==> config.mk <==
export PLATFORM = asap7
export DESIGN_NAME = odata_pattern_sched
export DESIGN_NICKNAME = d
export VERILOG_FILES = /design/src/rtl/odata_sched_pkg.sv /design/src/rtl/odata_pattern_table.sv /design/src/rtl/odata_pattern_sched.sv
export SDC_FILE = /design/constraint.sdc
export NUM_CORES = 1
export LEC_CHECK = 0
export BUFFER_PORTS_ARGS = -buffer_cell BUFx4_ASAP7_75t_R
export CAP_MARGIN = 40
export CORE_MARGIN = 1.5
export CORE_UTILIZATION = 60
export CORNER = TC
export CTS_BUF_LIST = BUFx8_ASAP7_75t_R
export CTS_CLUSTER_SIZE = 10
export DETAILED_ROUTE_END_ITERATION = 7
export HOLD_SLACK_MARGIN = 5.0
export PLACE_DENSITY_LB_ADDON = 0.25
export SLEW_MARGIN = 40
export SYNTH_ARGS = -nofsm -noshare
export SYNTH_HDL_FRONTEND = slang
export SYNTH_SLANG_ARGS = --single-unit
==> constraint.sdc <==
# times in ps, capacitances in fF
create_clock -name sys_clock -period 610 [get_ports sys_clock]
set_input_delay 61 -clock sys_clock [delete_from_list [all_inputs] [get_ports sys_clock]]
set_output_delay 61 -clock sys_clock [all_outputs]
set_load 2 [all_outputs]
==> src/rtl/odata_sched_pkg.sv <==
// Shared types and constants for the odata pattern scheduler.
//   state_t      : scheduler FSM states
//   IDLE_VAL_DEF : default odata value driven while not running
package odata_sched_pkg;

  typedef enum logic [1:0] {
    S_IDLE   = 2'd0,
    S_RUN    = 2'd1,
    S_FINISH = 2'd2
  } state_t;

  localparam logic [3:0] IDLE_VAL_DEF = 4'h0;

endpackage

==> src/rtl/odata_pattern_table.sv <==
// Pattern table: DEPTH entries of {pattern, hold}, one synchronous write
// port and one combinational read port. Entries reset to {IDLE_VAL, 0}.
//   clk, rst_n                      : clock, async active-low reset
//   wr_en/wr_addr/wr_pattern/wr_hold: write port
//   rd_addr/rd_pattern/rd_hold      : combinational read port
module odata_pattern_table #(
  parameter int         DEPTH    = 8,
  parameter int         HOLD_W   = 8,
  parameter int         AW       = 3,
  parameter logic [3:0] IDLE_VAL = 4'h0
) (
  input  logic              clk,
  input  logic              rst_n,
  input  logic              wr_en,
  input  logic [AW-1:0]     wr_addr,
  input  logic [3:0]        wr_pattern,
  input  logic [HOLD_W-1:0] wr_hold,
  input  logic [AW-1:0]     rd_addr,
  output logic [3:0]        rd_pattern,
  output logic [HOLD_W-1:0] rd_hold
);

  logic [DEPTH-1:0][3:0]        pat_mem;
  logic [DEPTH-1:0][HOLD_W-1:0] hold_mem;

  for (genvar i = 0; i < DEPTH; i++) begin : g_entry
    always_ff @(posedge clk or negedge rst_n) begin
      if (!rst_n) begin
        pat_mem[i]  <= IDLE_VAL;
        hold_mem[i] <= '0;
      end else if (wr_en && (wr_addr == AW'(i))) begin
        pat_mem[i]  <= wr_pattern;
        hold_mem[i] <= wr_hold;
      end
    end
  end

  assign rd_pattern = pat_mem[rd_addr];
  assign rd_hold    = hold_mem[rd_addr];

endmodule

==> src/rtl/odata_pattern_sched.sv <==
// Odata pattern scheduler: steps through a programmable table of 4-bit
// patterns, holding each for hold+1 cycles, for repeat_num passes (0 = until
// stop). One FINISH cycle with done=1 ends every sequence except a reset.
//   sys_clock, rst_n            : clock, async active-low reset
//   cfg_valid/ready/addr/pattern/hold : table write (accepted only in IDLE)
//   start, stop, repeat_num, last_step: sequence control
//   busy, done, odata           : status and registered pattern output
module odata_pattern_sched
  import odata_sched_pkg::*;
#(
  parameter int         DEPTH    = 8,
  parameter int         HOLD_W   = 8,
  parameter int         REP_W    = 8,
  parameter logic [3:0] IDLE_VAL = IDLE_VAL_DEF
) (
  input  logic                                  sys_clock,
  input  logic                                  rst_n,
  input  logic                                  cfg_valid,
  output logic                                  cfg_ready,
  input  logic [((DEPTH>1)?$clog2(DEPTH):1)-1:0] cfg_addr,
  input  logic [3:0]                            cfg_pattern,
  input  logic [HOLD_W-1:0]                     cfg_hold,
  input  logic                                  start,
  input  logic                                  stop,
  input  logic [REP_W-1:0]                      repeat_num,
  input  logic [((DEPTH>1)?$clog2(DEPTH):1)-1:0] last_step,
  output logic                                  busy,
  output logic                                  done,
  output logic [3:0]                            odata
);

  localparam int AW = (DEPTH > 1) ? $clog2(DEPTH) : 1;

  state_t            state, state_n;
  logic [AW-1:0]     step, step_n, last_q, last_n;
  logic [HOLD_W-1:0] hcnt, hcnt_n, hold_lim;
  logic [REP_W-1:0]  pass_q, pass_n;
  logic              rep_nz, rep_nz_n;
  logic [3:0]        rd_pattern;
  logic [HOLD_W-1:0] rd_hold;

  // Ready is gated by rst_n so nothing is offered while reset is held.
  assign cfg_ready = (state == S_IDLE) && rst_n;
  assign busy      = (state != S_IDLE);
  assign done      = (state == S_FINISH);

  odata_pattern_table #(
    .DEPTH    (DEPTH),
    .HOLD_W   (HOLD_W),
    .AW       (AW),
    .IDLE_VAL (IDLE_VAL)
  ) u_table (
    .clk        (sys_clock),
    .rst_n      (rst_n),
    .wr_en      (cfg_valid && cfg_ready),
    .wr_addr    (cfg_addr),
    .wr_pattern (cfg_pattern),
    .wr_hold    (cfg_hold),
    .rd_addr    (step_n),
    .rd_pattern (rd_pattern),
    .rd_hold    (rd_hold)
  );

  always_comb begin
    state_n  = state;
    step_n   = step;
    hcnt_n   = hcnt;
    pass_n   = pass_q;
    rep_nz_n = rep_nz;
    last_n   = last_q;
    case (state)
      S_IDLE: begin
        if (start && !stop) begin
          state_n  = S_RUN;
          step_n   = '0;
          hcnt_n   = '0;
          pass_n   = repeat_num;
          rep_nz_n = |repeat_num;
          last_n   = last_step;
        end
      end
      S_RUN: begin
        if (stop) begin
          state_n = S_FINISH;
        end else if (hcnt == hold_lim) begin
          hcnt_n = '0;
          if (step == last_q) begin
            step_n = '0;
            // Infinite mode never touches the pass counter.
            if (rep_nz) begin
              pass_n = pass_q - REP_W'(1);
              if (pass_q == REP_W'(1)) state_n = S_FINISH;
            end
          end else begin
            step_n = step + AW'(1);
          end
        end else begin
          // hcnt stops at hold_lim, so it can never wrap.
          hcnt_n = hcnt + HOLD_W'(1);
        end
      end
      S_FINISH: state_n = S_IDLE;
      default:  state_n = S_IDLE;
    endcase
  end

  // Table is read at the next step index so odata and the hold limit are
  // registered alongside the step they belong to.
  always_ff @(posedge sys_clock or negedge rst_n) begin
    if (!rst_n) begin
      state    <= S_IDLE;
      step     <= '0;
      hcnt     <= '0;
      hold_lim <= '0;
      pass_q   <= '0;
      rep_nz   <= 1'b0;
      last_q   <= '0;
      odata    <= IDLE_VAL;
    end else begin
      state    <= state_n;
      step     <= step_n;
      hcnt     <= hcnt_n;
      hold_lim <= rd_hold;
      pass_q   <= pass_n;
      rep_nz   <= rep_nz_n;
      last_q   <= last_n;
      odata    <= (state_n == S_RUN) ? rd_pattern : IDLE_VAL;
    end
  end

endmodule

-- After elaboration in Yosys (flattened, before gate mapping)
Cells that the tools add are included.
- $add $sub $neg: 3
- magnitude comparators: 1
- eq/ne operators: 18
- multiplexer cells: 27
- reduce and logical (&&, ||, !) cells: 20
- operator list (kind ; count):
    8-bit 2-to-1 mux ; 9
    8-bit one-hot mux with 2 select lines ; 2
    8-bit binary-select mux with 3-bit select ; 1
    4-bit binary-select mux with 3-bit select ; 1
    3-bit == test (second input constant) ; 4
    2-bit 2-to-1 mux ; 6
    3-bit 2-to-1 mux ; 4
    1-bit logical AND ; 11
    8-bit by 1-bit adder with 8-bit output (second input constant) ; 1
    8-bit by 1-bit == test with 1-bit output (second input constant) ; 1
    8-bit == test ; 1
    4-bit 2-to-1 mux ; 2
    2-bit != test (second input constant) ; 4
    8-bit OR reduction ; 1
    8-bit by 1-bit subtractor with 8-bit output (second input constant) ; 1
    3-bit by 2-bit == test with 1-bit output (second input constant) ; 2
    3-bit one-hot mux with 2 select lines ; 1
    6-bit AND reduction ; 1
    2-bit by 1-bit == test with 1-bit output (second input constant) ; 2
    3-bit by 4-bit < comparator with 1-bit output (second input constant) ; 1
    2-bit one-hot mux with 2 select lines ; 1
    2-bit nonzero test ; 2
    3-bit by 1-bit adder with 3-bit output (second input constant) ; 1
    3-bit by 1-bit == test with 1-bit output (second input constant) ; 1
    8 further kinds ; 8
- register bits after elaboration: 133
- input port bits: 31
- output and inout bits: 7
- word-level logic and storage cells: 93

-- Logic depth before layout (Yosys ltp)
Gate-level depths: netlist of run 1.
- depth after elaboration: 9
- depth in mapped cells: 12
- gate-level depth less buffers: 8

-- Modules after synthesis
Synthesis of run 1 repeated with hierarchy kept, for this count alone.
- cell total of the unflattened synthesis: 686
- area, all modules: 101.710 µm²
- by module, submodules not included (module ; instances ; cells each ; area each (µm²) ; seq. area each (µm²)):
    odata_pattern_table ; 1 ; 502 ; 72.375 ; 36.392
    odata_pattern_sched ; 1 ; 184 ; 29.335 ; 14.026

-- Worst setup path before layout of run 1
Ideal clock, no wire load.
- kind: flip-flop to flip-flop
- start point: register hcnt[1]
- end point: register hold_lim[0]
- library setup time: 22.8 ps
- data arrival time: 347.6 ps
- required time: 587.2 ps
- setup slack: 239.6 ps
- cell stages (with the launch flop): 10
- path buffers: 2
- period minus slack after synthesis: 370.4 ps
- cell sequence: DFFASRHQNx1 XOR2x2 OR4x1 OR5x1 BUFx3 AND2x4 BUFx2 AND3x1 OR4x1 AOI21x1
- word-level cells in the longest chain between the ends: 6
- ends and longest elaborated chain (what ; line ; source):
    from (decl) ; odata_pattern_sched.sv:36 ; logic [HOLD_W-1:0] hcnt, hcnt_n, hold_lim;
    from (signal assigned) ; odata_pattern_sched.sv:122 ; hcnt <= hcnt_n;
    8-bit == test ; odata_pattern_sched.sv:85 ; end else if (hcnt == hold_lim) begin
    3-bit 2-to-1 mux ; odata_pattern_sched.sv:85 ;
    3-bit 2-to-1 mux ; odata_pattern_sched.sv:83 ; if (stop) begin
    3-bit one-hot mux with 2 select lines ; odata_pattern_sched.sv:71 ; case (state)
    8-bit binary-select mux with 3-bit select ; odata_pattern_table.sv:39 ; assign rd_hold = hold_mem[rd_addr];
    8-bit 2-to-1 mux (implied by the code) ; odata_pattern_table.sv:39 ;
    via rd_hold[0] ; odata_pattern_sched.sv:40 ; logic [HOLD_W-1:0] rd_hold;
    to (signal assigned) ; odata_pattern_sched.sv:123 ; hold_lim <= rd_hold;
    to (decl) ; odata_pattern_sched.sv:36 ;
The timed path passes the listed nets, and every way through them passes these cells. The select of a mux whose other input is x is not followed.
A chain may end at the register's enable or synchronous reset.

-- Final worst setup path of run 1
- start point: register hcnt[4]
- end point: register odata[2]
- word-level cells in the longest chain between the ends: 7
- elaborated cells on any way between the ends: 11
- classes of those cells: eq/ne: 2; mux: 9
- ends and longest elaborated chain (what ; line ; source):
    8-bit == test * ; odata_pattern_sched.sv:85 ;
    3-bit 2-to-1 mux ; odata_pattern_sched.sv:85 ;
    3-bit 2-to-1 mux ; odata_pattern_sched.sv:83 ;
    3-bit one-hot mux with 2 select lines ; odata_pattern_sched.sv:71 ;
    4-bit binary-select mux with 3-bit select ; odata_pattern_table.sv:38 ; assign rd_pattern = pat_mem[rd_addr];
    4-bit 2-to-1 mux (implied by the code) ; odata_pattern_table.sv:38 ;
    4-bit 2-to-1 mux * ; odata_pattern_sched.sv:127 ; odata <= (state_n == S_RUN) ? rd_pattern : IDLE_VAL;
    to (signal assigned) ; odata_pattern_sched.sv:127 ;
    to (decl) ; odata_pattern_sched.sv:29 ; output logic [3:0] odata
Mark *: on every way between the ends. The rest lies on a longest branch, timed or not. The select of a mux whose other input is x is not followed.

==> flow_summary.yaml, run 1 <==
die:
  start_util: 0.613
  fp.dieH_um: 16.2
  row_count: 48
  dieArea_sq_um: 263
  ioPinCount: 38
  core_sq_um: 171
  die_w_um: 16.2
synth:
  synth_compound_area_frac: 0.195
  synthXorXnorAreaFrac: 0.0339
  seq_area_frac_synth: 0.482
  ys_warn_count: 1
  synthDistinctLibCells: 39
  synth_area_leaders: "DFFASRHQNx1, AND3x1, AO21x1, NOR2x1, OA21x2"
  synthArstFlopShare: 1.00
  synthCells: 701
  synthSimpleGateAreaFrac: 0.235
  netlist.area_leader.share: 0.482
  synthFlopType: "DFFASRHQNx1"
  yosys.area_share.adder: 0
  syn_area_sq_um: 105
  yosysTopAreaCell: "DFFASRHQNx1"
  synth_comb_area_leader: "simple AND/OR/NAND/NOR gates"
  syn_avg_cell_area_sq_um: 0.149
  synth_top_cells_by_count: "DFFASRHQNx1, AND3x1, AO21x1, NOR2x1"
  synth_most_common_cell: "DFFASRHQNx1"
  ys_ff_latch: 133
sta:
  worstMarginPinSlew_ps: 163
  slew_violations: 0
  hold_violations: 0
  fin_worst_skew_ps: 5.25
  layout_min_cycle_time_ps: 464
  fmax_mhz: 2150
  fin_setup_tns_ps: 0
  max_slew_margin: 0.492
  fin_crit_sh: 0.761
  setup_viol_count_final: 0
  rsz0062_at_grt: "no"
global_route:
  track_usage: 0.0968
  grt_pass1_vias: 6637
  grt_max_degree: 76
  grt_overflow: 0
  grt_pass1_wl_um: 3350
final_layout:
  fin_nets: 893
  register_area_sq_um: 50.4
  fin_util: 0.706
  n_fill_cell: 810
  drive_gt1_frac: 0.214
  area_delta_synth_final_pct: 15.2
  multi_input_area_sq_um: 48.5
  num_antenna_cells: 0
place:
  io_buffers: 37
  routabilityCongestion: 0.578
  dp_hpwl_um: 1400
drt:
  vias_per_cell: 7.50
  firstDrtPassIters: 4
  route.detailed.drc: 0
  ant_nets: 0
  routed-via-count: 7287
  drt_iter0_drc: 212
  wl_per_cell_um: 2.13
  drt_wl_total_um: 2070
clock_network:
  clk_latency_ps: 64
  cts_resized: 0
  clock_tree.buffer_depth: 2
  holdBufCountCts: 0
  cts_tree: "done"
  cts_inserted_buffers: 17
  cts.root.buffer_cell: "BUFx8"
  cts_setup_buffers: 0
  htree_levels: 4
  clkTransAtPathRegs_ps: 16
  cts.sinks: 133
worst_setup_path:
  cp_max_fo: 49
  slowest_stage: "DFFASRHQNx1"
  end_kind: "flip-flop"
  cp.arrival_ps: 520
  max_stage_delay_ps: 88
  cp_cell_sequence: "XOR2x2 -> OR4x1 -> OR5x1 -> BUFx3 -> AND2x4 -> INVx5 -> AND3x1 -> NOR2x1 -> AO33x2"
  critPathKind: "flip-flop to flip-flop"
  startpoint_type: "flip-flop"
  cp_data_required_time_ps: 666
pwr:
  finalPower_uw: 902
  peakVddDrop_uv: 2240
  leakage_nw: 81.3
  powerDensity_nw_per_um2: 7480
run:
  drv_cap: 0
min_path:
  hold_class: "primary input to asynchronous set/reset pin"
status:
  status: "finished clean"
[state kept, by name, summed over array words and instances, names as in the netlist]
name              cells
u_table.hold_mem     64
u_table.pat_mem      32
hcnt                  8
hold_lim              8
pass_q                8
odata                 4
last_q                3
step                  3
state                 2
rep_nz                1
[critical path, delay by kind of cell (launching register included)]
family,cells,cell delay (ps)
flops,1,88
xor+xnor,1,42
compound gates,1,41
buf+inv,2,79
simple gates,5,192
[stage by stage]
stage                     instances  hold slack, ps  instance area, sq um  setup WS (ps)
after global routing            971            22.6                   121            131
after floorplan                 833            39.8                   110            240
final                           971            22.3                   121            146
after detailed placement        937            65.5                   115            154
after global placement          920            63.4                   113            161
after CTS                       969            24.9                   120            150
[layout make-up]
class	count	share of cell area
flip-flops and latches	133	0.418
clock inverters	13	0.0102
tie cells	133	0.0483
repair buffers	59	0.0578
well taps	96	0.0232
multi-input cells	487	0.403
inverters	31	0.0122
clock buffers	19	0.0276
[cell usage in the layout (no fill, tap or decap), drive strengths merged]
cell / n
XNOR2: 11
TIEHI: 133
CKINVDC: 1
OAI21: 8
AND3: 99
XOR2: 11
AO21: 98
AOI22: 1
INV: 43
DFFASRHQN: 133
NAND2: 34
AO31: 3
AND2: 7
OR2: 4
AO32: 4
AO22: 2
AND4: 3
OA22: 1
OA21: 37
AOI211: 1
AO33: 4
OR3: 8
BUF: 78
OA211: 10
AOI21: 12
OA31: 1
NOR2: 98
AND5: 3
AO211: 8
OR5: 3
OR4: 16
[per-layer routing]
metal | vias to the layer above | wire (um) | track usage
M7 | - | 0 | 0
M4 | 50 | 273 | 0.0275
M2 | 4022 | 691 | 0.225
M5 | 0 | 36 | 0.0192
M3 | 595 | 1060 | 0.201
M6 | 0 | 0 | 0
M1 | 2620 | - | -
[power by group]
| part | internal, mW | switching [mW] |
|---|---|---|
| clock network | 0.114 | 0.104 |
| registers | 0.346 | 0.0714 |
| logic | 0.160 | 0.106 |
| total | 0.620 | 0.282 |
[cells by family (layout without fill, tap and decap cells)]
logic type             after synthesis  after routing
AND/OR/NAND/NOR                    275            275
other                                1            133
buffers and inverters               80            122
AO/OA/AOI/OAI                      190            190
XOR/XNOR                            22             22
flip-flops                         133            133
[worst paths after layout]
check,slack [ps],depth (start not counted),end,start
max,146,9,odata[2],hcnt[4]
min,22,1,hcnt[7],rst_n
max reg2reg,146,9,odata[2],hcnt[4]
min reg2reg,66,1,pass_q[4],pass_q[4]
max in group asynchronous,403,4,u_table.hold_mem[26],rst_n
min in group sys_clock,26,2,last_q[2],last_step[2]
No activity file was read; power rests on OpenSTA's default activity.
==> run 2: changes to the inputs <==
CORE_UTILIZATION = 57   (was 60)
clock period = 376 ps   (was 610 ps; I/O delays follow)
==> flow_summary.yaml, run 2 (same netlist as run 1, synthesis figures left out) <==
clock_network:
  cts_tree: "done"
  cts.root.buffer_cell: "BUFx8"
  clkTransAtPathRegs_ps: 19
  clk_latency_ps: 64
  htree_levels: 4
  cts_inserted_buffers: 17
  clock_tree.buffer_depth: 2
  cts.sinks: 133
worst_setup_path:
  cp.arrival_ps: 431
  cp_max_fo: 23
  end_kind: "flip-flop"
  critPathKind: "flip-flop to flip-flop"
  cp_data_required_time_ps: 432
  startpoint_type: "flip-flop"
drt:
  wl_per_cell_um: 2.09
  drt_iter0_drc: 305
  routed-via-count: 7288
  wl_m3_um: 1050
  drt_wl_total_um: 2070
  route.detailed.drc: 0
  wl_m2_um: 779
  routed-wl-m4_um: 215
  vias_per_cell: 7.35
  ant_nets: 0
  firstDrtPassIters: 4
final_layout:
  largest_reg_flops: 64
  drive_gt1_frac: 0.236
  num_antenna_cells: 0
  fin_nets: 912
  top_regs: "u_table.hold_mem (64), u_table.pat_mem (32)"
  area_delta_synth_final_pct: 18.3
  layout_common_cells: "DFFASRHQNx1, TIEHIx1, AND3x1"
  top_register: "u_table.hold_mem"
place:
  io_buffers: 37
  dp_hpwl_um: 1450
  routabilityCongestion: 0.586
die:
  row_count: 49
  ioPinCount: 38
  die_w_um: 16.5
  start_util: 0.586
  core_sq_um: 179
  dieArea_sq_um: 274
  fp.dieH_um: 16.5
sta:
  worstMarginPinSlew_ps: 125
  fin_setup_tns_ps: 0
  max_slew_margin: 0.611
  fin_crit_sh: 0.998
  slew_violations: 0
  hold_violations: 0
  layout_min_cycle_time_ps: 375
  rsz0062_at_grt: "yes"
  fin_worst_skew_ps: 4.49
  fmax_mhz: 2660
  setup_viol_count_final: 0
pwr:
  peakVddDrop_uv: 3670
  leakage_nw: 84.8
  powerDensity_nw_per_um2: 12200
  finalPower_mw: 1.51
run:
  drv_cap: 0
min_path:
  hold_class: "primary input to flip-flop"
global_route:
  track_usage: 0.0914
  grt_pass1_vias: 6551
  grt_overflow: 0
  grt_pass1_wl_um: 3350
  grt_max_degree: 44
status:
  status: "finished clean"
==> run 2: repair_timing <==
| action | CTS | global route |
|---|---|---|
| hold endpoints to repair | 18 | 0 |
| setup endpoints to repair | 11 | 12 |
| setup buffers | 4 | 1 |
| hold buffers | 4 | 0 |
| gates resized for setup | 0 | 8 |
| pin swaps | 0 | 3 |
==> run 2: path summary, 6_finish.rpt <==
| path | startpoint | end | slack (ps) | depth (start not counted) |
|---|---|---|---|---|
| hold reg to reg | pass_q[4] | pass_q[4] | 65 | 1 |
| min in group asynchronous | rst_n | step[0] | 14 | 3 |
| setup / recovery | hold_lim[0] | odata[1] | 0.7 | 9 |
| hold / removal | cfg_hold[6] | u_table.hold_mem[6] | 8 | 2 |
| max in group asynchronous | rst_n | u_table.hold_mem[35] | 219 | 6 |
| setup reg to reg | hold_lim[0] | odata[1] | 0.7 | 9 |
==> run 2: per-stage QoR <==
stage	setup WS [ps]	util	cells	instance area (sq um)	hold slack (ps)
floorplan	5.57	-	833	110	16.4
global placement	0.518	0.647	947	116	63.2
detailed placement	-3.15	0.654	951	117	64.8
CTS	2.67	0.690	991	123	6.63
global route	-5.45	0.693	992	124	6.24
finish	0.722	0.693	992	124	8.11
==> run 2: routing by layer <==
metal,track usage,part of all wire
M4,0.0245,0.10
M2,0.225,0.38
M5,0.0165,0.015
M6,0,0
M7,0,0
M3,0.181,0.51
==> run 2: worst max-delay path, stage by stage (launching register included) <==
cell and delay (ps):
DFFASRHQNx1 74, XNOR2x2 37, AND4x2 44, AND5x1 45, AOI211x1 20, INVx2 23
BUFx6f 29, AND3x1 33, NOR2x1 10, AO33x2 43
==> run 2: area by class of cell <==
type	count	area, sq um
clock inverters	13	2.43
multi-input cells	487	48.6
clock buffers	19	3.32
tie cells	133	5.82
inverters	31	1.69
well taps	98	2.86
repair buffers	78	8.70
flip-flops and latches	133	50.4
fillers	917	54.8
==> run 2: power breakdown <==
part	internal [mW]	total, mW	switching (mW)	leakage (nW)
clock	0.193	0.384	0.190	6.26
sequential	0.560	0.674	0.114	23.7
combinational	0.271	0.448	0.178	54.8
total	1.02	1.51	0.482	84.8
==> run 3: changes to the inputs <==
CORE_MARGIN = default   (was 1.5)
==> flow_summary.yaml, run 3 (same netlist as run 1, synthesis figures left out) <==
pwr:
  finalPower_mw: 1.51
  peakVddDrop_uv: 3950
  powerDensity_nw_per_um2: 12200
  p_sw_uw: 483
  leakage_nw: 84.4
  swShare: 0.320
  p_int_mw: 1.02
  p_comb_frac: 0.298
  seqPwrFrac: 0.447
  clkPwrFrac: 0.255
status:
  violations: "negative setup slack"
  status: "finished with violations"
drt:
  vias_per_cell: 7.40
  wl_m2_um: 748
  routed-wl-m4_um: 234
  firstDrtPassIters: 4
  routed-via-count: 7329
  drt_iter0_drc: 238
  wl_per_cell_um: 2.08
  wl_m3_um: 1050
  drt_wl_total_um: 2060
  ant_nets: 0
  route.detailed.drc: 0
place:
  dp_slack_ps: -8.32
  dp_cells: 946
  io_buffers: 37
  routabilityCongestion: 0.579
  dp_hpwl_um: 1380
final_layout:
  top_register: "u_table.hold_mem"
  largest_reg_flops: 64
  layout_common_cells: "DFFASRHQNx1, TIEHIx1, AND3x1"
  drive_gt1_frac: 0.234
  area_delta_synth_final_pct: 17.9
  fin_cells: 991
  top_regs: "u_table.hold_mem (64), u_table.pat_mem (32)"
  num_antenna_cells: 0
  fin_nets: 911
sta:
  setup_viol_count_final: 12
  fin_crit_sh: 1.01
  layout_setup_ws_ps: -4.91
  fin_setup_tns_ps: -31.9
  max_slew_margin: 0.613
  hold_violations: 0
  layout_min_cycle_time_ps: 381
  slew_violations: 0
  worstMarginPinSlew_ps: 124
  fmax_mhz: 2630
  rsz0062_at_grt: "yes"
  fin_worst_skew_ps: 4.42
worst_setup_path:
  startpoint_type: "flip-flop"
  critPathLaunch: "hcnt[3]"
  end_kind: "flip-flop"
  timing.rr.start: "hcnt[3]"
  cp.arrival_ps: 437
  cp_data_required_time_ps: 432
  reg2reg_depth: 8
  cp_max_fo: 40
  critPathKind: "flip-flop to flip-flop"
min_path:
  hold_start: "cfg_hold[1]"
  hold_class: "primary input to flip-flop"
  holdPathStages: 2
global_route:
  grt_pass1_wl_um: 3280
  busiest_layer: "M2"
  grt.m2_usage: 0.259
  m4_usage: 0.0255
  track_usage: 0.103
  grtUsagem3: 0.206
  grt_max_degree: 134
  grt_overflow: 0
  grt_pass1_vias: 6559
clock_network:
  cts.root.buffer_cell: "BUFx8"
  cts.sinks: 133
  clock_tree.buffer_depth: 2
  cts_tree: "done"
  htree_levels: 4
  cts_inserted_buffers: 17
  clk_latency_ps: 64
  clkTransAtPathRegs_ps: 17
die:
  ioPinCount: 38
  die_w_um: 15.5
  dieArea_sq_um: 242
  fp.dieH_um: 15.5
  row_count: 49
  core_sq_um: 179
  start_util: 0.586
run:
  drv_cap: 0
run 3: cell types whose count changed in the layout (fill, tap and decap cells not counted), sizes merged:
cell     delta
CKINVDC     -1
BUF         -1
INV         +1
run 3: what timing repair did:
action / in CTS / in global routing
setup endpoints to repair: 12 / 12
gates resized for setup: 1 / 5
setup buffers: 5 / 2
hold endpoints to repair: 3 / 13
pin swaps: 0 / 4
hold buffers: 3 / 1
run 3: cell type report:
cell class	instances	area, sq um
timing repair buffer	77	8.44
multi-input combinational	487	48.5
tie	133	5.82
inverter	31	1.69
clock buffer	19	3.32
tap	98	2.86
clock inverter	13	2.25
sequential	133	50.4
fill	891	55.3
run 3: path summary, 6_finish.rpt:
path,end,slack (ps)
worst min register to register,pass_q[4],64
worst max-delay path,odata[1],-5
min in group asynchronous,hcnt[4],8
worst min-delay path,u_table.hold_mem[1],8
worst max register to register,odata[1],-5
max in group asynchronous,u_table.pat_mem[19],242
run 3: power by group through the flow:
stage,Sequential [mW],Combinational [mW],Clock (mW)
final,0.673,0.449,0.384
after global routing,0.681,0.467,0.400
after CTS,0.672,0.442,0.386
after detailed placement,0.681,0.435,0
after global placement,0.680,0.426,0
after floorplan,0.663,0.376,0
run 3: critical path: stages, from the launching register on:
cell and delay [ps]:
DFFASRHQNx1 75, XOR2x2 35, OR4x1 50, OR4x1 43, AOI211x1 29, BUFx6f 40, AND3x1 35, NOR2x1 12
AO33x2 42
run 3: stage by stage:
step / util / hold slack, ps / cell area (sq um)
2_1_floorplan: - / 16.4 / 110
3_3_place_gp: 0.647 / 62.8 / 116
3_5_place_dp: 0.647 / 65.6 / 116
4_1_cts: 0.682 / 6.59 / 122
5_1_grt: 0.691 / 6.20 / 123
6_report: 0.691 / 7.67 / 123
run 3: routing by layer:
metal / vias up / share of wire
M1: 2656 / -
M2: 4092 / 0.36
M3: 540 / 0.51
M4: 41 / 0.11
M5: 0 / 0.014
M6: 0 / 0
M7: - / 0
